File: config.mk
export PLATFORM = asap7
export DESIGN_NAME = signal_lamp_monitor
export DESIGN_NICKNAME = d
export VERILOG_FILES = /design/src/rtl/traffic_pkg.sv /design/src/rtl/lamp_blink_gen.sv /design/src/rtl/signal_lamp_monitor.sv
export SDC_FILE = /design/constraint.sdc
export NUM_CORES = 1
export LEC_CHECK = 0
export BUFFER_PORTS_ARGS = -buffer_cell BUFx4_ASAP7_75t_R
export CORE_MARGIN = 1
export CORE_UTILIZATION = 46
export CORNER = WC
export CTS_CLUSTER_DIAMETER = 8
export CTS_CLUSTER_SIZE = 10
export DETAILED_ROUTE_END_ITERATION = 8
export GPL_TIMING_DRIVEN = 0
export HOLD_SLACK_MARGIN = 15.0
export PLACE_DENSITY = 0.66
export SLEW_MARGIN = 20
export SYNTH_ARGS = -nofsm -noshare
export SYNTH_HDL_FRONTEND = slang
export SYNTH_SLANG_ARGS = --single-unit
File: constraint.sdc
# times in ps, capacitances in fF
create_clock -name clk -period 640 [get_ports clk]
set_input_delay 128 -clock clk [delete_from_list [all_inputs] [get_ports clk]]
set_output_delay 128 -clock clk [all_outputs]
set_load 1 [all_outputs]
File: src/rtl/traffic_pkg.sv
// Shared definitions for the traffic-light lamp stage: signal codes, fault causes,
// monitor states and the per-approach code extractor.
package traffic_pkg;

    localparam int NUM_APPR = 4;

    localparam logic [1:0] CODE_R   = 2'b00;
    localparam logic [1:0] CODE_Y   = 2'b01;
    localparam logic [1:0] CODE_G   = 2'b10;
    localparam logic [1:0] CODE_ILL = 2'b11;

    localparam logic [2:0] FLT_NONE         = 3'd0;
    localparam logic [2:0] FLT_ILLEGAL      = 3'd1;
    localparam logic [2:0] FLT_MULTI_GREEN  = 3'd2;
    localparam logic [2:0] FLT_GREEN_YELLOW = 3'd3;
    localparam logic [2:0] FLT_STALL        = 3'd4;

    typedef enum logic {
        ST_NORMAL = 1'b0,
        ST_FAULT  = 1'b1
    } state_t;

    function automatic logic [1:0] appr_code(input logic [2*NUM_APPR-1:0] word, input int idx);
        return word[2*idx +: 2];
    endfunction

endpackage

File: src/rtl/lamp_blink_gen.sv
// Flash timing for the all-yellow fault display: phase flips every BLINK_DIV clocks
// while enabled; a clear restarts the count with the phase on.
module lamp_blink_gen #(
    parameter int BLINK_DIV = 50_000
) (
    input  logic clk,
    input  logic rst_n,
    input  logic i_clr,
    input  logic i_en,
    output logic o_phase,
    output logic o_tick
);

    localparam int CNT_W = (BLINK_DIV > 1) ? $clog2(BLINK_DIV) : 1;
    localparam logic [CNT_W-1:0] CNT_LAST = CNT_W'(BLINK_DIV - 1);

    logic [CNT_W-1:0] r_cnt;
    logic             r_phase;

    // o_tick marks the clock on which the phase will flip, so callers can register the next phase.
    assign o_tick  = i_en && (r_cnt == CNT_LAST);
    assign o_phase = r_phase;

    always_ff @(posedge clk) begin
        if (!rst_n) begin
            r_cnt   <= '0;
            r_phase <= 1'b1;
        end else if (i_clr) begin
            r_cnt   <= '0;
            r_phase <= 1'b1;
        end else if (i_en) begin
            if (o_tick) begin
                r_cnt   <= '0;
                r_phase <= ~r_phase;
            end else begin
                r_cnt <= r_cnt + CNT_W'(1);
            end
        end
    end

endmodule

File: src/rtl/signal_lamp_monitor.sv
// Lamp driver and conflict monitor behind the traffic sequencer: decodes the packed signal
// word to R/Y/G lamps and latches a flashing-yellow fault on illegal, conflicting or stalled input.
//
// state     | meaning
// ST_NORMAL | lamps follow the registered signal word
// ST_FAULT  | all-yellow flash, first cause held until a clear with a clean word
module signal_lamp_monitor
    import traffic_pkg::*;
#(
    parameter int WDOG_CYCLES = 1_000_000,
    parameter int BLINK_DIV   = 50_000
) (
    input  logic       clk,
    input  logic       rst_n,
    input  logic [7:0] signal_in,
    input  logic       fault_clr,
    output logic [3:0] lamp_r,
    output logic [3:0] lamp_y,
    output logic [3:0] lamp_g,
    output logic       fault,
    output logic [2:0] fault_code
);

    localparam int WDOG_W = $clog2(WDOG_CYCLES + 1);
    localparam logic [WDOG_W-1:0] WDOG_LAST = WDOG_W'(WDOG_CYCLES - 1);

    logic [7:0]        r_sig_q;
    logic [WDOG_W-1:0] r_wdog;
    state_t            r_state;
    state_t            w_state_nxt;
    logic [3:0]        r_lamp_r, r_lamp_y, r_lamp_g;
    logic [2:0]        r_fault_code;

    logic [3:0] w_dec_r, w_dec_y, w_dec_g;
    logic [2:0] w_n_green, w_n_yel;
    logic       w_any_ill, w_multi_green, w_green_yellow, w_word_bad, w_stall;
    logic [2:0] w_cause;
    logic       w_enter, w_exit;
    logic       w_phase, w_tick, w_phase_nxt;
    logic [3:0] w_lamp_r_d, w_lamp_y_d, w_lamp_g_d;
    logic [2:0] w_code_d;

    always_ff @(posedge clk) begin
        if (!rst_n) r_sig_q <= 8'h00;
        else        r_sig_q <= signal_in;
    end

    // wdog counts edges since sig_q last changed, so it sits at WDOG_LAST once sig_q
    // has been visible unchanged for WDOG_CYCLES clocks.
    always_ff @(posedge clk) begin
        if (!rst_n)                      r_wdog <= '0;
        else if (w_exit)                 r_wdog <= '0;
        else if (signal_in != r_sig_q)   r_wdog <= '0;
        else if (r_wdog != WDOG_LAST)    r_wdog <= r_wdog + WDOG_W'(1);
    end

    always_comb begin
        w_dec_r   = '0;
        w_dec_y   = '0;
        w_dec_g   = '0;
        w_n_green = '0;
        w_n_yel   = '0;
        w_any_ill = 1'b0;
        for (int i = 0; i < NUM_APPR; i++) begin
            case (appr_code(r_sig_q, i))
                CODE_R: w_dec_r[i] = 1'b1;
                CODE_Y: begin
                    w_dec_y[i] = 1'b1;
                    w_n_yel    = w_n_yel + 3'd1;
                end
                CODE_G: begin
                    w_dec_g[i] = 1'b1;
                    w_n_green  = w_n_green + 3'd1;
                end
                CODE_ILL: w_any_ill = 1'b1;
                default:  w_any_ill = 1'b1;
            endcase
        end
    end

    assign w_multi_green  = (w_n_green >= 3'd2);
    assign w_green_yellow = (w_n_green == 3'd1) && (w_n_yel != 3'd0);
    assign w_word_bad     = w_any_ill || w_multi_green || w_green_yellow;
    assign w_stall        = (r_wdog == WDOG_LAST);

    always_comb begin
        w_cause = FLT_NONE;
        if (w_any_ill)           w_cause = FLT_ILLEGAL;
        else if (w_multi_green)  w_cause = FLT_MULTI_GREEN;
        else if (w_green_yellow) w_cause = FLT_GREEN_YELLOW;
        else if (w_stall)        w_cause = FLT_STALL;
    end

    always_ff @(posedge clk) begin
        if (!rst_n) r_state <= ST_NORMAL;
        else        r_state <= w_state_nxt;
    end

    // A stalled-but-clean word may be cleared; only checks on the word content block the exit.
    always_comb begin
        w_state_nxt = r_state;
        case (r_state)
            ST_NORMAL: if (w_cause != FLT_NONE)        w_state_nxt = ST_FAULT;
            ST_FAULT:  if (fault_clr && !w_word_bad)   w_state_nxt = ST_NORMAL;
            default:                                   w_state_nxt = ST_NORMAL;
        endcase
    end

    assign w_enter = (r_state == ST_NORMAL) && (w_state_nxt == ST_FAULT);
    assign w_exit  = (r_state == ST_FAULT)  && (w_state_nxt == ST_NORMAL);

    lamp_blink_gen #(
        .BLINK_DIV (BLINK_DIV)
    ) u_blink (
        .clk     (clk),
        .rst_n   (rst_n),
        .i_clr   (w_enter),
        .i_en    (r_state == ST_FAULT),
        .o_phase (w_phase),
        .o_tick  (w_tick)
    );

    assign w_phase_nxt = w_tick ? ~w_phase : w_phase;

    // Lamps are driven from the next state so a faulty word is never displayed.
    always_comb begin
        w_lamp_r_d = '0;
        w_lamp_y_d = '0;
        w_lamp_g_d = '0;
        w_code_d   = r_fault_code;
        if (w_state_nxt == ST_NORMAL) begin
            w_lamp_r_d = w_dec_r;
            w_lamp_y_d = w_dec_y;
            w_lamp_g_d = w_dec_g;
            w_code_d   = FLT_NONE;
        end else if (w_enter) begin
            w_lamp_y_d = 4'hF;
            w_code_d   = w_cause;
        end else begin
            w_lamp_y_d = {4{w_phase_nxt}};
        end
    end

    always_ff @(posedge clk) begin
        if (!rst_n) begin
            r_lamp_r     <= 4'hF;
            r_lamp_y     <= 4'h0;
            r_lamp_g     <= 4'h0;
            r_fault_code <= FLT_NONE;
        end else begin
            r_lamp_r     <= w_lamp_r_d;
            r_lamp_y     <= w_lamp_y_d;
            r_lamp_g     <= w_lamp_g_d;
            r_fault_code <= w_code_d;
        end
    end

    assign lamp_r     = r_lamp_r;
    assign lamp_y     = r_lamp_y;
    assign lamp_g     = r_lamp_g;
    assign fault      = (r_state == ST_FAULT);
    assign fault_code = r_fault_code;

endmodule
File: asap7_excerpts/config.mk
# Excerpt of asap7/config.mk
# A value set with ?= is a default, which the design's own settings replace.
export DONT_USE_CELLS          = *x1p*_ASAP7* *xp*_ASAP7*
export DONT_USE_CELLS          += SDF* ICG*
export IO_PLACER_H             ?= M4
export IO_PLACER_V             ?= M5
export MIN_ROUTING_LAYER       ?= M2
export MIN_CLK_ROUTING_LAYER   ?= M4
export MAX_ROUTING_LAYER       ?= M7
File: asap7_excerpts/tech.lef
# Excerpt of asap7/lef/asap7_tech_1x_201209.lef
LAYER M2
  TYPE ROUTING ;
  DIRECTION HORIZONTAL ;
  WIDTH 0.018 ;
  PITCH 0.045 0.036 ;
END M2
LAYER M3
  TYPE ROUTING ;
  DIRECTION VERTICAL ;
  PITCH 0.036 ;
  WIDTH 0.018 ;
END M3
LAYER M4
  TYPE ROUTING ;
  DIRECTION HORIZONTAL ;
  PITCH 0.048 ;
  WIDTH 0.024 ;
END M4
LAYER M5
  TYPE ROUTING ;
  DIRECTION VERTICAL ;
  PITCH 0.048 ;
  WIDTH 0.024 ;
END M5
LAYER M6
  TYPE ROUTING ;
  DIRECTION HORIZONTAL ;
  PITCH 0.064 ;
  WIDTH 0.032 ;
END M6
LAYER M7
  TYPE ROUTING ;
  DIRECTION VERTICAL ;
  PITCH 0.064 ;
  WIDTH 0.032 ;
  TYPE ROUTING ;
  DIRECTION VERTICAL ;
END M7
# Excerpt of asap7/lef/asap7sc7p5t_28_R_1x_220121a.lef
SITE asap7sc7p5t
  CLASS CORE ;
  SIZE 0.054 BY 0.270 ;
END asap7sc7p5t
File: asap7_excerpts/setRC.tcl
# Excerpt of asap7/setRC.tcl
# kohm/um and fF/um, for estimates until the routed wires are extracted.
set_layer_rc -layer M2 -resistance 4.62311E-02 -capacitance 1.84542E-01
set_layer_rc -layer M3 -resistance 3.63251E-02 -capacitance 1.53955E-01
set_layer_rc -layer M4 -resistance 2.03083E-02 -capacitance 1.89434E-01
set_layer_rc -layer M5 -resistance 1.93005E-02 -capacitance 1.71593E-01
set_layer_rc -layer M6 -resistance 1.18619E-02 -capacitance 1.76146E-01
set_layer_rc -layer M7 -resistance 1.25311E-02 -capacitance 1.47030E-01
set_wire_rc -signal -resistance 3.23151E-02 -capacitance 1.73323E-01
set_wire_rc -clock -resistance 5.13971E-02 -capacitance 1.44549E-01
File: asap7_excerpts/cells.lib
/* Excerpt of the cell library that the flow read, with its values unchanged. It holds, for a
   selection of cell families, the type with the most total area after synthesis (run 1). It also
   covers part of the worst setup path after synthesis (run 1). Delay tables are given for some arcs
   of that path. Further tables are examples, with their first few index points only. Units and
   nominal conditions, the same in each file, are given once. Other cells, attributes and tables are
   omitted. */
/* asap7/lib/NLDM/asap7sc7p5t_SEQ_RVT_SS_nldm_220123.lib */
library (asap7sc7p5t_SEQ_RVT_SS_nldm_220123) {
  delay_model : table_lookup;
  capacitive_load_unit (1,ff);
  leakage_power_unit : "1pW";
  time_unit : "1ps";
  voltage_unit : "1V";
  nom_temperature : 100;
  nom_voltage : 0.63;
  operating_conditions (PVT_0P63V_100C) {
    process : 1;
    temperature : 100;
    voltage : 0.63;
  }
  power_lut_template (passive_power_template_7x1) {
    variable_1 : input_transition_time;
  }
  cell (DFFHQNx1_ASAP7_75t_R) {
    area : 0.2916;
    leakage_power () {
      value : 3148.24;
    }
    pin (QN) {
      direction : output;
      function : "IQN";
    }
    pin (CLK) {
      direction : input;
      capacitance : 0.446638;
      rise_capacitance : 0.446567;
      fall_capacitance : 0.446638;
      internal_power () {
        when : "(!D * !QN)";
        fall_power (passive_power_template_7x1) {
          index_1 ("5, 10");
          values ( \
            "0.451302, 0.449199" \
          );
        }
      }
    }
    pin (D) {
      direction : input;
      capacitance : 0.524726;
      rise_capacitance : 0.524726;
      fall_capacitance : 0.518657;
    }
    ff (IQN,IQNN) {
      clocked_on : "CLK";
      next_state : "!D";
    }
  }
}
/* asap7/lib/NLDM/asap7sc7p5t_SIMPLE_RVT_SS_nldm_211120.lib.gz */
library (asap7sc7p5t_SIMPLE_RVT_SS_nldm_211120) {
  lu_table_template (delay_template_7x7_x1) {
    variable_1 : input_net_transition;
    variable_2 : total_output_net_capacitance;
  }
  cell (AND2x2_ASAP7_75t_R) {
    area : 0.08748;
    leakage_power () {
      value : 2258.46;
    }
    pin (Y) {
      direction : output;
      function : "(A * B)";
    }
    pin (A) {
      direction : input;
      capacitance : 0.447496;
      rise_capacitance : 0.447496;
      fall_capacitance : 0.437154;
    }
    pin (B) {
      direction : input;
      capacitance : 0.490388;
      rise_capacitance : 0.489888;
      fall_capacitance : 0.490388;
    }
  }
  cell (AND3x2_ASAP7_75t_R) {
    area : 0.10206;
    pin (Y) {
      direction : output;
      function : "(A * B * C)";
      timing () {
        related_pin : "C";
        timing_sense : positive_unate;
        timing_type : combinational;
        cell_rise (delay_template_7x7_x1) {
          index_1 ("5, 10, 20, 40, 80, 160, 320");
          index_2 ("1.44, 2.88, 5.76, 11.52, 23.04, 46.08, 92.16");
          values ( \
            "41.4603, 48.089, 59.1621, 78.7857, 116.233, 190.245, 337.879", \
            "42.6967, 49.3225, 60.3982, 80.0486, 117.482, 191.49, 339.126", \
            "44.7684, 51.4141, 62.4758, 82.1349, 119.569, 193.587, 341.222", \
            "48.6515, 55.1477, 66.2, 85.834, 123.251, 197.257, 344.883", \
            "55.4782, 62.2038, 73.385, 93.1154, 130.547, 204.577, 352.228", \
            "65.8791, 73.0677, 84.5083, 104.523, 142.3, 216.391, 364", \
            "81.7896, 89.3917, 101.385, 121.826, 159.822, 234.174, 381.979" \
          );
        }
      }
    }
    pin (A) {
      direction : input;
      capacitance : 0.548068;
      rise_capacitance : 0.547896;
      fall_capacitance : 0.548068;
    }
    pin (B) {
      direction : input;
      capacitance : 0.509482;
      rise_capacitance : 0.509482;
      fall_capacitance : 0.499963;
    }
    pin (C) {
      direction : input;
      capacitance : 0.542222;
      rise_capacitance : 0.542222;
      fall_capacitance : 0.531635;
    }
  }
  cell (NAND2x1_ASAP7_75t_R) {
    area : 0.08748;
    leakage_power () {
      value : 1019.9;
    }
    pin (Y) {
      direction : output;
      function : "(!A) + (!B)";
    }
    pin (A) {
      direction : input;
      capacitance : 0.924899;
      rise_capacitance : 0.924899;
      fall_capacitance : 0.89242;
    }
    pin (B) {
      direction : input;
      capacitance : 0.924444;
      rise_capacitance : 0.924352;
      fall_capacitance : 0.924444;
    }
  }
  cell (OR5x2_ASAP7_75t_R) {
    area : 0.13122;
    pin (Y) {
      direction : output;
      function : "(A) + (B) + (C) + (D) + (E)";
      timing () {
        related_pin : "E";
        timing_sense : positive_unate;
        timing_type : combinational;
        cell_fall (delay_template_7x7_x1) {
          index_1 ("5, 10, 20, 40, 80, 160, 320");
          index_2 ("1.44, 2.88, 5.76, 11.52, 23.04, 46.08, 92.16");
          values ( \
            "86.5923, 94.7351, 107.345, 127.12, 159.994, 218.649, 331.224", \
            "87.8425, 95.9939, 108.587, 128.456, 161.22, 219.917, 332.49", \
            "89.7898, 97.9336, 110.562, 130.399, 163.196, 221.881, 334.446", \
            "92.9012, 101.055, 113.648, 133.509, 166.313, 224.969, 337.549", \
            "98.0147, 106.168, 118.725, 138.522, 171.342, 230.054, 342.645", \
            "105.283, 113.643, 126.446, 146.529, 179.438, 238.205, 350.76", \
            "113.953, 122.735, 136.151, 156.921, 190.673, 250.225, 363.102" \
          );
        }
      }
    }
    pin (A) {
      direction : input;
      capacitance : 0.482378;
      rise_capacitance : 0.482378;
      fall_capacitance : 0.475361;
    }
    pin (B) {
      direction : input;
      capacitance : 0.432073;
      rise_capacitance : 0.428502;
      fall_capacitance : 0.432073;
    }
    pin (C) {
      direction : input;
      capacitance : 0.430421;
      rise_capacitance : 0.424835;
      fall_capacitance : 0.430421;
    }
    pin (D) {
      direction : input;
      capacitance : 0.432765;
      rise_capacitance : 0.425255;
      fall_capacitance : 0.432765;
    }
    pin (E) {
      direction : input;
      capacitance : 0.470521;
      rise_capacitance : 0.460639;
      fall_capacitance : 0.470521;
    }
  }
  cell (XOR2x2_ASAP7_75t_R) {
    area : 0.16038;
    leakage_power () {
      value : 3291.53;
    }
    pin (Y) {
      direction : output;
      function : "(A * !B) + (!A * B)";
    }
    pin (A) {
      direction : input;
      capacitance : 0.847255;
      rise_capacitance : 0.783507;
      fall_capacitance : 0.847255;
    }
    pin (B) {
      direction : input;
      capacitance : 0.901156;
      rise_capacitance : 0.901156;
      fall_capacitance : 0.893152;
    }
  }
}
* Word-level counts from Yosys, hierarchy flattened
Index checks and enable logic that the tools add are counted.
** Word-level totals
- Bits in registers :: 61
- Input bits :: 11
- Output and inout port bits :: 16
- Logic and storage cells :: 93
** Operators by class
- Add/subtract/negate cells :: 8
- Magnitude comparators :: 1
- Eq/ne operators :: 17
- Muxes and demuxes :: 36
- Bitwise gates (word level) :: 4
- Reductions and logical operators :: 18
** Operators with widths (number)
- two-way mux 3 bit :: 10
- two-way mux 1 bit :: 21
- adder 20 x 1 -> 20 bit (second input constant) :: 1
- equality test 20 bit (second input constant) :: 1
- != test 20 bit (second input constant) :: 1
- adder 3 x 1 -> 3 bit (second input constant) :: 6
- adder 16 x 1 -> 16 bit (second input constant) :: 1
- equality test 16 bit (second input constant) :: 1
- equality test 2 bit (second input constant) :: 8
- two-way mux 16 bit :: 1
- two-way mux 4 bit :: 3
- equality test 2 x 1 -> 1 bit (second input constant) :: 4
- zero test 2 bit :: 4
- != test 8 bit :: 1
- nonzero test 3 bit :: 2
- logical AND 1 bit :: 5
- NOT 1 bit :: 4
- OR reduction 2 bit :: 2
- equality test 3 x 1 -> 1 bit (second input constant) :: 1
- greater-or-equal comparator 3 x 2 -> 1 bit (second input constant) :: 1
- OR reduction 3 bit :: 1
- logical OR 1 bit :: 2
- case mux 1 bit (2 select lines) :: 1
- AND reduction 2 bit :: 1
- zero test 1 bit :: 1

* Depth between registers and ports, before layout
Gate-level depths: netlist (run 1).
- Depth in word-level cells :: 19
- Depth in mapped cells :: 10

* By module
A second synthesis (run 1) with hierarchy kept.
** Second synthesis, totals
- Cells, all modules :: 358
- Area, all modules :: 47.662 sq um
** By module, submodules not included
- signal_lamp_monitor :: instances 1, cells each 254, area an instance 33.913 sq um, seq. area each 12.830 sq um
- lamp_blink_gen :: instances 1, cells each 104, area an instance 13.749 sq um, seq. area each 4.957 sq um

* Least setup slack after synthesis (run 1)
OpenSTA, ideal clock, no wires.
- Path kind :: flip-flop to flip-flop
- Start point :: reg u_blink.r_cnt[0]
- End point :: reg u_blink.r_cnt[15]
- Setup time :: 29.4 ps
- Arrival time :: 586.6 ps
- Required time :: 610.6 ps
- Setup slack :: 24.0 ps
- Cell stages (with the launch flop) :: 8
- Clock period less this slack :: 616.0 ps
- Cell sequence :: DFFHQNx1 > OR5x2 > OR5x2 > OR4x2 > OR3x1 > OR3x1 > XOR2x2 > AND3x2
** Between the ends
- Longest elaborated chain between the ends :: 3
- Elaborated cells between the ends (all ways) :: 4
** Ends and longest elaborated chain
- start, declared :: line lamp_blink_gen.sv:17 : logic [CNT_W-1:0] r_cnt;
- start signal, assigned :: line lamp_blink_gen.sv:36 : r_cnt <= r_cnt + CNT_W'(1);
- parallel branches: the longest is 2 deep, another holds adder 16 x 1 -> 16 bit
- two-way mux 16 bit * :: line lamp_blink_gen.sv:32 : if (o_tick) begin
Mark *: on every way between the ends.
A chain may end at the register's enable or synchronous reset.

* Worst setup path in the final report (run 1)
- Start point :: reg u_blink.r_cnt[2]
- End point :: reg u_blink.r_cnt[15]
Same word-level chain as after synthesis.

* The excerpt's cells in the synthesized netlist (run 1)
** Cells by type
- DFFHQNx1 :: number 61, total area 17.788 sq um
- XOR2x2 :: number 19, total area 3.047 sq um
- AND2x2 :: number 29, total area 2.537 sq um
- NAND2x1 :: number 26, total area 2.274 sq um
- OR5x2 :: number 2, total area 0.262 sq um
- AND3x2 :: number 1, total area 0.102 sq um
- types not in the excerpt (26) :: number 168, total area 15.090 sq um
- all cells :: number 306, total area 41.101 sq um

* Slew, load and delay along the worst setup path after synthesis (run 1)
OpenSTA, ideal clock, no wires.
** Start of the path
- Path kind :: flip-flop to flip-flop
- Clock arrival at the launching flip-flop :: 0.0 ps
** Arcs
- DFFHQNx1 :: timing arc CLK->QN, edges rise->fall, slew at the input 0.0 ps, load 3.26 fF, cell delay 91.0 ps
- OR5x2 :: timing arc B->Y, edges fall->fall, slew at the input 58.5 ps, load 3.80 fF, cell delay 101.7 ps
- OR5x2 :: timing arc E->Y, edges fall->fall, slew at the input 46.3 ps, load 3.30 fF, cell delay 103.7 ps
- OR4x2 :: timing arc D->Y, edges fall->fall, slew at the input 43.6 ps, load 2.78 fF, cell delay 83.9 ps
- OR3x1 :: timing arc C->Y, edges fall->fall, slew at the input 35.7 ps, load 2.42 fF, cell delay 60.8 ps
- OR3x1 :: timing arc C->Y, edges fall->fall, slew at the input 36.3 ps, load 1.39 fF, cell delay 54.4 ps
- XOR2x2 :: timing arc B->Y, edges fall->rise, slew at the input 26.4 ps, load 0.54 fF, cell delay 51.7 ps
- AND3x2 :: timing arc C->Y, edges rise->rise, slew at the input 14.0 ps, load 0.52 fF, cell delay 39.3 ps
** At the end point
- Arrival time :: 586.6 ps
- Required time :: 610.6 ps
- Setup slack :: 24.0 ps

==> results of run 1 <==
[how the worst min path moves through the flow]
stage                      start         end  slack, ps  cells after the start
floorplan             r_wdog[10]  r_wdog[10]         99                      2
global placement      r_wdog[14]  r_wdog[14]        102                      2
detailed placement    r_wdog[14]  r_wdog[14]        103                      2
CTS                 signal_in[5]  r_sig_q[5]         68                      2
global route        signal_in[5]  r_sig_q[5]         61                      2
finish              signal_in[0]  r_sig_q[0]         72                      2
[cell usage in the layout (no fill, tap or decap), types with 2 or more instances in the layout]
cell type	instances
AND2x2	29
AND3x1	26
AND4x1	5
AND5x1	2
AO21x1	5
AO31x2	2
AO32x1	3
BUFx2	29
BUFx4	26
BUFx4f	2
DFFHQNx1	61
INVx1	32
INVx3	3
NAND2x1	26
NOR2x1	9
OA211x2	7
OA21x2	7
OA22x2	2
OAI21x1	13
OR2x2	7
OR3x1	17
OR4x1	6
OR4x2	2
OR5x1	2
OR5x2	2
XOR2x2	19
[registers in the layout (all words and copies together), names as in the netlist]
signal and count:
r_sig_q 8, fault 1, lamp_g 4, u_blink.r_cnt 16, lamp_r 4, fault_code 3, lamp_y 4, u_blink.o_phase 1
r_wdog 20
[power by group]
part | internal [mW] | switching, mW
Sequential | 0.0921 | 0.00184
Clock | 0.0301 | 0.0332
Combinational | 0.0145 | 0.0117
[layout make-up]
| class | instances | share of cell area, % |
|---|---|---|
| plain buffers | 13 | 1.98 |
| clock buffers | 12 | 2.77 |
| clock inverters | 4 | 0.670 |
| inverters | 32 | 2.92 |
| multi-input cells | 200 | 43.8 |
| flip-flops and latches | 61 | 37.1 |
| well taps | 68 | 4.14 |
| repair buffers | 33 | 6.61 |
[worst max-delay path: cells and delay by family (launching register included)]
| kind | cells | cell delay (ps) |
|---|---|---|
| simple gates | 6 | 450 |
| flops | 1 | 91 |
| xor+xnor | 1 | 53 |
[per-layer routing]
metal | wire (microns) | GRT usage, % | up-vias
M3 | 280 | 11.3 | 81
M1 | - | - | 1115
M5 | 21 | 2.36 | 0
M7 | 0 | 0 | -
M4 | 35 | 2.16 | 27
M2 | 285 | 14.3 | 1376
M6 | 0 | 0 | 0
[what timing repair did]
item,4_1_cts,5_1_grt
setup buffers,5,2
pin swaps,0,1
endpoints found under the setup margin,1,1
[through the flow]
stage	cell area, sq um	util, %
final	47.9	55.5
after global routing	47.9	55.5
after CTS	47.7	55.4
after detailed placement	45.7	53.0
after global placement	45.7	53.0
after floorplan	41.1	-
[logic make-up (layout without fill, tap and decap cells)]
group | Yosys count | after routing | share of synthesized area, %
buffers and inverters | 45 | 94 | 5.71
and+or+nand+nor | 137 | 137 | 30.5
xor gates and xnor gates | 20 | 20 | 7.84
AOI/OAI and AO/OA | 42 | 42 | 12.3
adders and majority gates | 1 | 1 | 0.319
DFF | 61 | 61 | 43.3
==> flow_summary.json, run 1 <==
{
  "status": "complete, no violations",
  "cp-startpoint": "u_blink.r_cnt[2]",
  "crit_fanout": 5,
  "timing.critical_path.to": "u_blink.r_cnt[15]",
  "drc_errors": 0,
  "fillerInstances": 489,
  "clk_pin_slew_ps": 55,
  "routed_wl_microns": 622,
  "wl_per_cell_microns": 1.47,
  "p_per_area_nw_per_um2": 3840,
  "yosys.area.top_type_share_pct": 43.3,
  "layout.cells.non_filler": 423,
  "grt_max_degree": 12,
  "cp-start-kind": "register",
  "regArea_sq_um": 17.8,
  "asyncSetResetFlopFracSynth_pct": 0,
  "vias_per_cell": 6.14,
  "drtPass1Iterations": 3,
  "skew_ps": 10.7,
  "rr_worst_depth": 7,
  "synth-main-ff-cell": "DFFHQNx1",
  "ys_seq_elements": 61,
  "grt_first_pass_wirelength_microns": 1070,
  "nets": 361,
  "arrival_ps": 690,
  "grt.total_usage_pct": 6.13,
  "yosys_warnings": 1,
  "min_period_over_period_pct": 96.7,
  "setup_slack_ps": 21.2,
  "cts-htree-levels": 3,
  "synth_nets": 317,
  "hold_viol_final": 0,
  "drtIter0Drc": 47,
  "cts_hold_buf": 0,
  "path_cells": "OR5x2, OR5x2, OR4x2, OR3x1, OR3x1, XOR2x2, AND3x2",
  "die_h_microns": 11.5,
  "clk_latency_ps": 95,
  "placedCellCount": 400,
  "ant_nets": 0,
  "area_delta_synth_final_pct": 16.5,
  "cpMaxStageDelayCell": "OR5x2",
  "num_rows": 34,
  "cts_made_buffers": 9,
  "ys_types": 32,
  "ctsResizeCount": 0,
  "cts_buffer_depth": 2,
  "fmax_ghz": 1.62,
  "p_leak_nw": 608,
  "regToRegStartpoint": "u_blink.r_cnt[2]",
  "path_class": "reg -> reg",
  "yosysMostFrequentCell": "DFFHQNx1",
  "tns_ps": 0,
  "netlist_top_cells_count": "DFFHQNx1 (61), INVx1 (32), AND2x2 (29)",
  "setup_viol": 0,
  "syn_inst": 306,
  "die_area_sq_um": 131,
  "endpoint_kind": "register",
  "maxSlewViolCount": 0,
  "slew_headroom_pct": 58.9,
  "gr-total-overflow": 0,
  "hold_ws_ps": 72.2,
  "min_period_ps": 619,
  "drv_cap": 0,
  "clkSinkCount": 61,
  "diodes": 0,
  "vias": 2599,
  "r2r_end": "u_blink.r_cnt[15]",
  "yosysSeqAreaShare_pct": 43.3,
  "drive_gt1_share_pct": 40.6,
  "cts-root-buf": "BUFx2",
  "netlist_top_cells_area": "DFFHQNx1 (43%), XOR2x2 (7.4%), AND2x2 (6.2%), AND3x1 (5.5%), NAND2x1 (5.5%)",
  "coreArea_sq_um": 86.3,
  "hpwl_microns": 468,
  "dp_slack_ps": 0.567,
  "rsz0062_at_grt": "false",
  "place.gp.congestion": 0.548,
  "peakVddDrop_mv": 1.05,
  "hold_path.class": "in -> reg",
  "grt_pass1_vias": 2477,
  "ff2ff_setup_slack_ps": 21,
  "die_w_microns": 11.5,
  "worst_slew_pin_slew_ps": 132,
  "multiInputGateArea_sq_um": 21.0,
  "port_buffers": 26,
  "synth_area_sq_um": 41.1,
  "cts_tree": "done",
  "pin_count": 27,
  "synth_area_leader_cell": "DFFHQNx1",
  "syn_avg_cell_area_sq_um": 0.134,
  "max_stage_delay_ps": 106,
  "critical_path_required_ps": 712,
  "initial_core_util_pct": 47.7,
  "finalPower_mw": 0.184
}
No activity file was read; power rests on OpenSTA's default activity.
==> run 2, diff against run 1 <==
--- a/config.mk
+++ b/config.mk
@@ -7,14 +7,13 @@
 export LEC_CHECK = 0
 export BUFFER_PORTS_ARGS = -buffer_cell BUFx4_ASAP7_75t_R
 export CORE_MARGIN = 1
-export CORE_UTILIZATION = 46
+export CORE_UTILIZATION = 35
 export CORNER = WC
 export CTS_CLUSTER_DIAMETER = 8
 export CTS_CLUSTER_SIZE = 10
 export DETAILED_ROUTE_END_ITERATION = 8
 export GPL_TIMING_DRIVEN = 0
 export HOLD_SLACK_MARGIN = 15.0
-export PLACE_DENSITY = 0.66
 export SLEW_MARGIN = 20
 export SYNTH_ARGS = -nofsm -noshare
 export SYNTH_HDL_FRONTEND = slang
==> flow_summary.json, run 2 (synthesis results as in run 1) <==
{
  "coreArea_sq_um": 114,
  "path_class": "reg -> reg",
  "port_buffers": 26,
  "worst_slew_pin_slew_ps": 132,
  "vias": 2600,
  "status": "complete, no violations",
  "gr-total-overflow": 0,
  "max_stage_delay_ps": 105,
  "hold_depth": 2,
  "crit_fanout": 5,
  "pin_count": 27,
  "wl_m2_microns": 283,
  "drtPass1Iterations": 4,
  "hp-start": "signal_in[4]",
  "top_register": "r_wdog",
  "cts_made_buffers": 9,
  "ff2ff_setup_slack_ps": 13,
  "critPathBufInv": 0,
  "grt_max_degree": 11,
  "endpoint_kind": "register",
  "vias_per_cell": 6.00,
  "regToRegStartpoint": "fault",
  "diodes": 0,
  "place.gp.congestion": 0.513,
  "setup_viol": 0,
  "finalPower_mw": 0.191,
  "layout.cells.non_filler": 433,
  "rr_worst_depth": 7,
  "hpwl_microns": 475,
  "ant_nets": 0,
  "routed_wl_microns": 642,
  "drc_errors": 0,
  "grt.total_usage_pct": 4.97,
  "grt_first_pass_wirelength_microns": 1060,
  "die_area_sq_um": 165,
  "drive_gt1_share_pct": 40.6,
  "num_rows": 39,
  "initial_core_util_pct": 36.1,
  "drtIter0Drc": 60,
  "p_per_area_nw_per_um2": 3940,
  "clk_latency_ps": 89,
  "placedCellCount": 410,
  "slew_headroom_pct": 58.8,
  "area_delta_synth_final_pct": 17.8,
  "cts-htree-levels": 3,
  "hold_viol_final": 0,
  "arrival_ps": 696,
  "clk_pin_slew_ps": 31,
  "cpMaxStageDelayCell": "OR5x2",
  "wl_m3_microns": 293,
  "holdPathEnd": "r_sig_q[4]",
  "biggestRegsByFlops": "r_wdog (20), u_blink.r_cnt (16), r_sig_q (8)",
  "ctsResizeCount": 0,
  "die_w_microns": 12.8,
  "final_common_cell": "DFFHQNx1",
  "hold_path.class": "in -> reg",
  "skew_ps": 5.63,
  "nets": 362,
  "cts-root-buf": "BUFx4",
  "p_leak_nw": 614,
  "peakVddDrop_mv": 1.97,
  "path_delay_family": "simple AND/OR/NAND/NOR gates",
  "wl_per_cell_microns": 1.48,
  "r2r_end": "u_blink.r_cnt[15]",
  "final_cell_mix": "DFFHQNx1 (61), BUFx4 (35), INVx1 (32), AND2x2 (29)",
  "die_h_microns": 12.8,
  "placed_cell_area_sq_um": 46.0,
  "largest_reg_flops": 20,
  "grt_pass1_vias": 2462,
  "clkSinkCount": 61,
  "path_depth": 7,
  "postLayoutCoreUtil_pct": 42.6,
  "cts_tree": "done",
  "min_period_over_period_pct": 97.9,
  "cp-start-kind": "register",
  "tns_ps": 0,
  "drv_cap": 0,
  "min_period_ps": 627,
  "route.m4.wl_microns": 44,
  "postCtsSetupBuffers": 0,
  "fmax_ghz": 1.60,
  "path_cells": "OR5x2, OR5x2, OR4x2, OR3x1, OR3x1, XOR2x2, AND3x2",
  "maxSlewViolCount": 0,
  "cts_hold_buf": 0,
  "fillerInstances": 579,
  "critical_path_required_ps": 710,
  "cts_buffer_depth": 2,
  "rsz0062_at_grt": "false",
  "fin_area_sq_um": 48.4
}
[run 2: cell types whose count changed in the layout (fill, tap and decap cells not counted)]
cell	delta
INVx3	-1
BUFx10	+3
BUFx24	-1
INVx5	-1
BUFx2	-8
BUFx4	+9
BUFx4f	-1
[run 2: metal layers]
| layer | global-route usage, % | vias up | share of wire [%] |
|---|---|---|---|
| M7 | 0 | - | 0 |
| M6 | 0 | 0 | 0 |
| M5 | 2.23 | 0 | 3.1 |
| M4 | 2.04 | 26 | 6.9 |
| M3 | 8.88 | 77 | 46 |
| M2 | 11.4 | 1380 | 44 |
| M1 | - | 1117 | - |
[run 2: area by class of cell]
cell class	instances	area (sq um)	share of cell area, %
multi-input combinational	200	21.0	43.3
sequential	61	17.8	36.7
timing repair buffer	34	3.24	6.69
tap	78	2.27	4.70
clock buffer	13	1.65	3.40
inverter	32	1.40	2.89
buffer	13	0.948	1.96
clock inverter	2	0.146	0.301
[run 2: worst max-delay path by stage]
stage                                start           endpoint  slack [ps]
after floorplan           u_blink.r_cnt[0]  u_blink.r_cnt[15]          24
after global placement               fault  u_blink.r_cnt[15]           3
after detailed placement  u_blink.r_cnt[0]  u_blink.r_cnt[15]           3
after CTS                            fault  u_blink.r_cnt[15]           3
after global routing                 fault  u_blink.r_cnt[15]         0.2
final                                fault  u_blink.r_cnt[15]          13
[run 2: metrics by stage]
step	setup WS, ps	hold WS (ps)
floorplan	24.0	98.7
finish	13.5	79.6
CTS	3.32	76.9
global route	0.186	72.7
detailed placement	3.19	102
global placement	3.17	102
[run 2: power breakdown]
part	internal [mW]	switching (mW)	total [mW]
clock network	0.0382	0.0315	0.0697
logic	0.0144	0.0115	0.0264
registers	0.0925	0.00202	0.0947
==> run 3, diff against run 2 <==
--- a/config.mk
+++ b/config.mk
@@ -14,7 +14,10 @@
 export DETAILED_ROUTE_END_ITERATION = 8
 export GPL_TIMING_DRIVEN = 0
 export HOLD_SLACK_MARGIN = 15.0
+export SETUP_SLACK_MARGIN = 30.0
 export SLEW_MARGIN = 20
 export SYNTH_ARGS = -nofsm -noshare
 export SYNTH_HDL_FRONTEND = slang
+export SYNTH_HIERARCHICAL = 1
+export SYNTH_MINIMUM_KEEP_SIZE = 0
 export SYNTH_SLANG_ARGS = --single-unit
==> flow_summary.json, run 3 <==
{
  "status": "complete, no violations",
  "grt_pass1_vias": 2908,
  "clk_pin_slew_ps": 29,
  "power_frac_seq_pct": 48.9,
  "rr_worst_depth": 12,
  "area_delta_synth_final_pct": 14.8,
  "setup_viol": 0,
  "crit_fanout": 9,
  "wl_m2_microns": 347,
  "drive_gt1_share_pct": 40.0,
  "peakVddDrop_mv": 0.888,
  "die_w_microns": 13.7,
  "cp-start-kind": "register",
  "skew_ps": 6.15,
  "p_sw_mw": 0.0453,
  "ff2ff_setup_slack_ps": 50,
  "wl_m3_microns": 362,
  "yosys_warnings": 33,
  "netlist_top_cells_count": "DFFHQNx1 (61), INVx1 (39), NAND2x1 (30)",
  "top_register": "r_wdog",
  "die_h_microns": 13.7,
  "ys_seq_elements": 61,
  "coreArea_sq_um": 132,
  "cts-root-buf": "BUFx4",
  "initial_core_util_pct": 36.2,
  "synth_area_leader_cell": "DFFHQNx1",
  "clk_latency_ps": 88,
  "synth_comb_area_leader": "simple AND/OR/NAND/NOR gates",
  "num_rows": 42,
  "netlist_top_cells_area": "DFFHQNx1 (37%), NAND2x1 (5.5%), AND2x2 (5.0%), AND3x1 (4.4%), INVx1 (3.6%)",
  "p_leak_nw": 701,
  "placed_cell_area_sq_um": 52.8,
  "maxSlewViolCount": 0,
  "hold_viol_final": 0,
  "hold_depth": 2,
  "grt.total_usage_pct": 5.48,
  "rsz0062_at_grt": "false",
  "final_common_cell": "DFFHQNx1",
  "arrival_ps": 659,
  "wl_per_cell_microns": 1.62,
  "drc_errors": 0,
  "hold_path.class": "in -> reg",
  "syn_avg_cell_area_sq_um": 0.133,
  "holdPathEnd": "r_sig_q[6]",
  "ys_types": 45,
  "nets": 409,
  "synth_fa_ha_area_share_pct": 0.551,
  "die_area_sq_um": 187,
  "tns_ps": 0,
  "path_cells": "BUFx12f, INVx6, AO222x2, AO221x1, AO221x1, BUFx6f, OAI21x1, INVx1, INVx1, AND2x4, OA31x2, AND3x2",
  "biggestRegsByFlops": "r_wdog (20), u_blink/r_cnt (16), r_sig_q (8)",
  "cts_made_buffers": 9,
  "diodes": 0,
  "cts_buffer_depth": 2,
  "drv_cap": 0,
  "route.m4.wl_microns": 54,
  "pin_count": 27,
  "synth-simple-area-share_pct": 30.7,
  "hold_ws_ps": 84.2,
  "grt_max_degree": 11,
  "ant_nets": 0,
  "critical_path_required_ps": 709,
  "r2r_end": "u_blink/r_cnt[9]",
  "yosysMostFrequentCell": "DFFHQNx1",
  "final_cell_mix": "DFFHQNx1 (61), INVx1 (39), BUFx4 (35), NAND2x1 (30), AND2x2 (26)",
  "cts_tree": "done",
  "routed_wl_microns": 786,
  "drtIter0Drc": 63,
  "critPathBufInv": 5,
  "endpoint_kind": "register",
  "worst_slew_pin_slew_ps": 112,
  "yosysSeqAreaShare_pct": 37.3,
  "cts-htree-levels": 3,
  "regToRegStartpoint": "r_sig_q[2]",
  "synth-xor-area-share_pct": 5.41,
  "hp-start": "signal_in[6]",
  "synth_nets": 369,
  "path_class": "reg -> reg",
  "yosys.area.top_type_share_pct": 37.3,
  "min_period_ps": 590,
  "max_stage_delay_ps": 92,
  "vias": 3153,
  "clkSinkCount": 61,
  "slew_headroom_pct": 64.9,
  "p_comb_share_pct": 17.0,
  "port_buffers": 26,
  "synth_area_sq_um": 47.7,
  "synth_compound_area_share_pct": 15.9,
  "p_per_area_nw_per_um2": 3510,
  "place.gp.congestion": 0.528,
  "sw_frac_of_total_pct": 23.6,
  "topRoutingLayerUsed": "M5",
  "path_delay_family": "compound AO/OA/AOI/OAI gates",
  "power.internal_mw": 0.146,
  "syn_inst": 358,
  "largest_reg_flops": 20,
  "fin_area_sq_um": 54.7,
  "vias_per_cell": 6.49,
  "min_period_over_period_pct": 92.2,
  "cpMaxStageDelayCell": "DFFHQNx1",
  "grt_first_pass_wirelength_microns": 1310,
  "gr-total-overflow": 0,
  "synth-main-ff-cell": "DFFHQNx1",
  "clkPwrFrac_pct": 34.1,
  "fmax_ghz": 1.70,
  "drtPass1Iterations": 4,
  "asyncSetResetFlopFracSynth_pct": 0,
  "hpwl_microns": 587
}
## run 3: power groups by stage
stage / Clock [mW] / Combinational, mW / Sequential [mW]
after detailed placement: 0 / 0.0321 / 0.0974
final: 0.0654 / 0.0326 / 0.0940
after floorplan: 0 / 0.0241 / 0.0972
after global placement: 0 / 0.0321 / 0.0974
after global routing: 0.0695 / 0.0343 / 0.0940
after CTS: 0.0669 / 0.0326 / 0.0940
## run 3: repair_timing
| action | 4_1_cts | 5_1_grt |
|---|---|---|
| endpoints found under the setup margin | 5 | 5 |
| resized for setup | 0 | 1 |
| setup buffers | 3 | 0 |
| hold buffers | 0 | 0 |
## run 3: area by class of cell
class	instances	area [sq um]
well taps	84	2.45
multi-input cells	230	25.1
flip-flops and latches	61	17.8
repair buffers	29	2.89
fillers	632	76.9
plain buffers	25	2.89
clock buffers	15	1.66
inverters	42	1.94
## run 3: logic make-up after synthesis
family | count (synthesis)
AO/OA/AOI/OAI | 59
XOR/XNOR | 16
adder cells (fa/ha/maj) | 2
buffers and inverters | 67
flip-flops | 61
AND/OR/NAND/NOR | 153
## run 3: stage by stage
step	total power, mW	utilization [%]	setup WS (ps)	cells
3_5_place_dp	0.130	40.1	23.3	468
5_1_grt	0.198	41.6	31.9	486
3_3_place_gp	0.129	40.1	22.0	468
2_1_floorplan	0.121	-	77.8	358
4_1_cts	0.194	41.5	35.6	486
6_report	0.192	41.6	50.2	486
## run 3: worst max path at each step
stage	depth (start not counted)	endpoint	startpoint	slack (ps)
after floorplan	11	u_blink/r_cnt[14]	r_sig_q[5]	78
after global placement	11	u_blink/r_cnt[14]	r_sig_q[5]	22
after detailed placement	11	u_blink/r_cnt[15]	r_sig_q[5]	23
after CTS	12	u_blink/r_cnt[9]	r_sig_q[2]	36
after global routing	12	u_blink/r_cnt[9]	r_sig_q[2]	32
final	12	u_blink/r_cnt[9]	r_sig_q[2]	50
## run 3: routing by layer
| metal | vias to the layer above | track usage (%) |
|---|---|---|
| M7 | - | 0 |
| M6 | 0 | 0 |
| M5 | 0 | 2.21 |
| M4 | 27 | 1.61 |
| M3 | 146 | 10.1 |
| M2 | 1673 | 13.0 |
| M1 | 1307 | - |
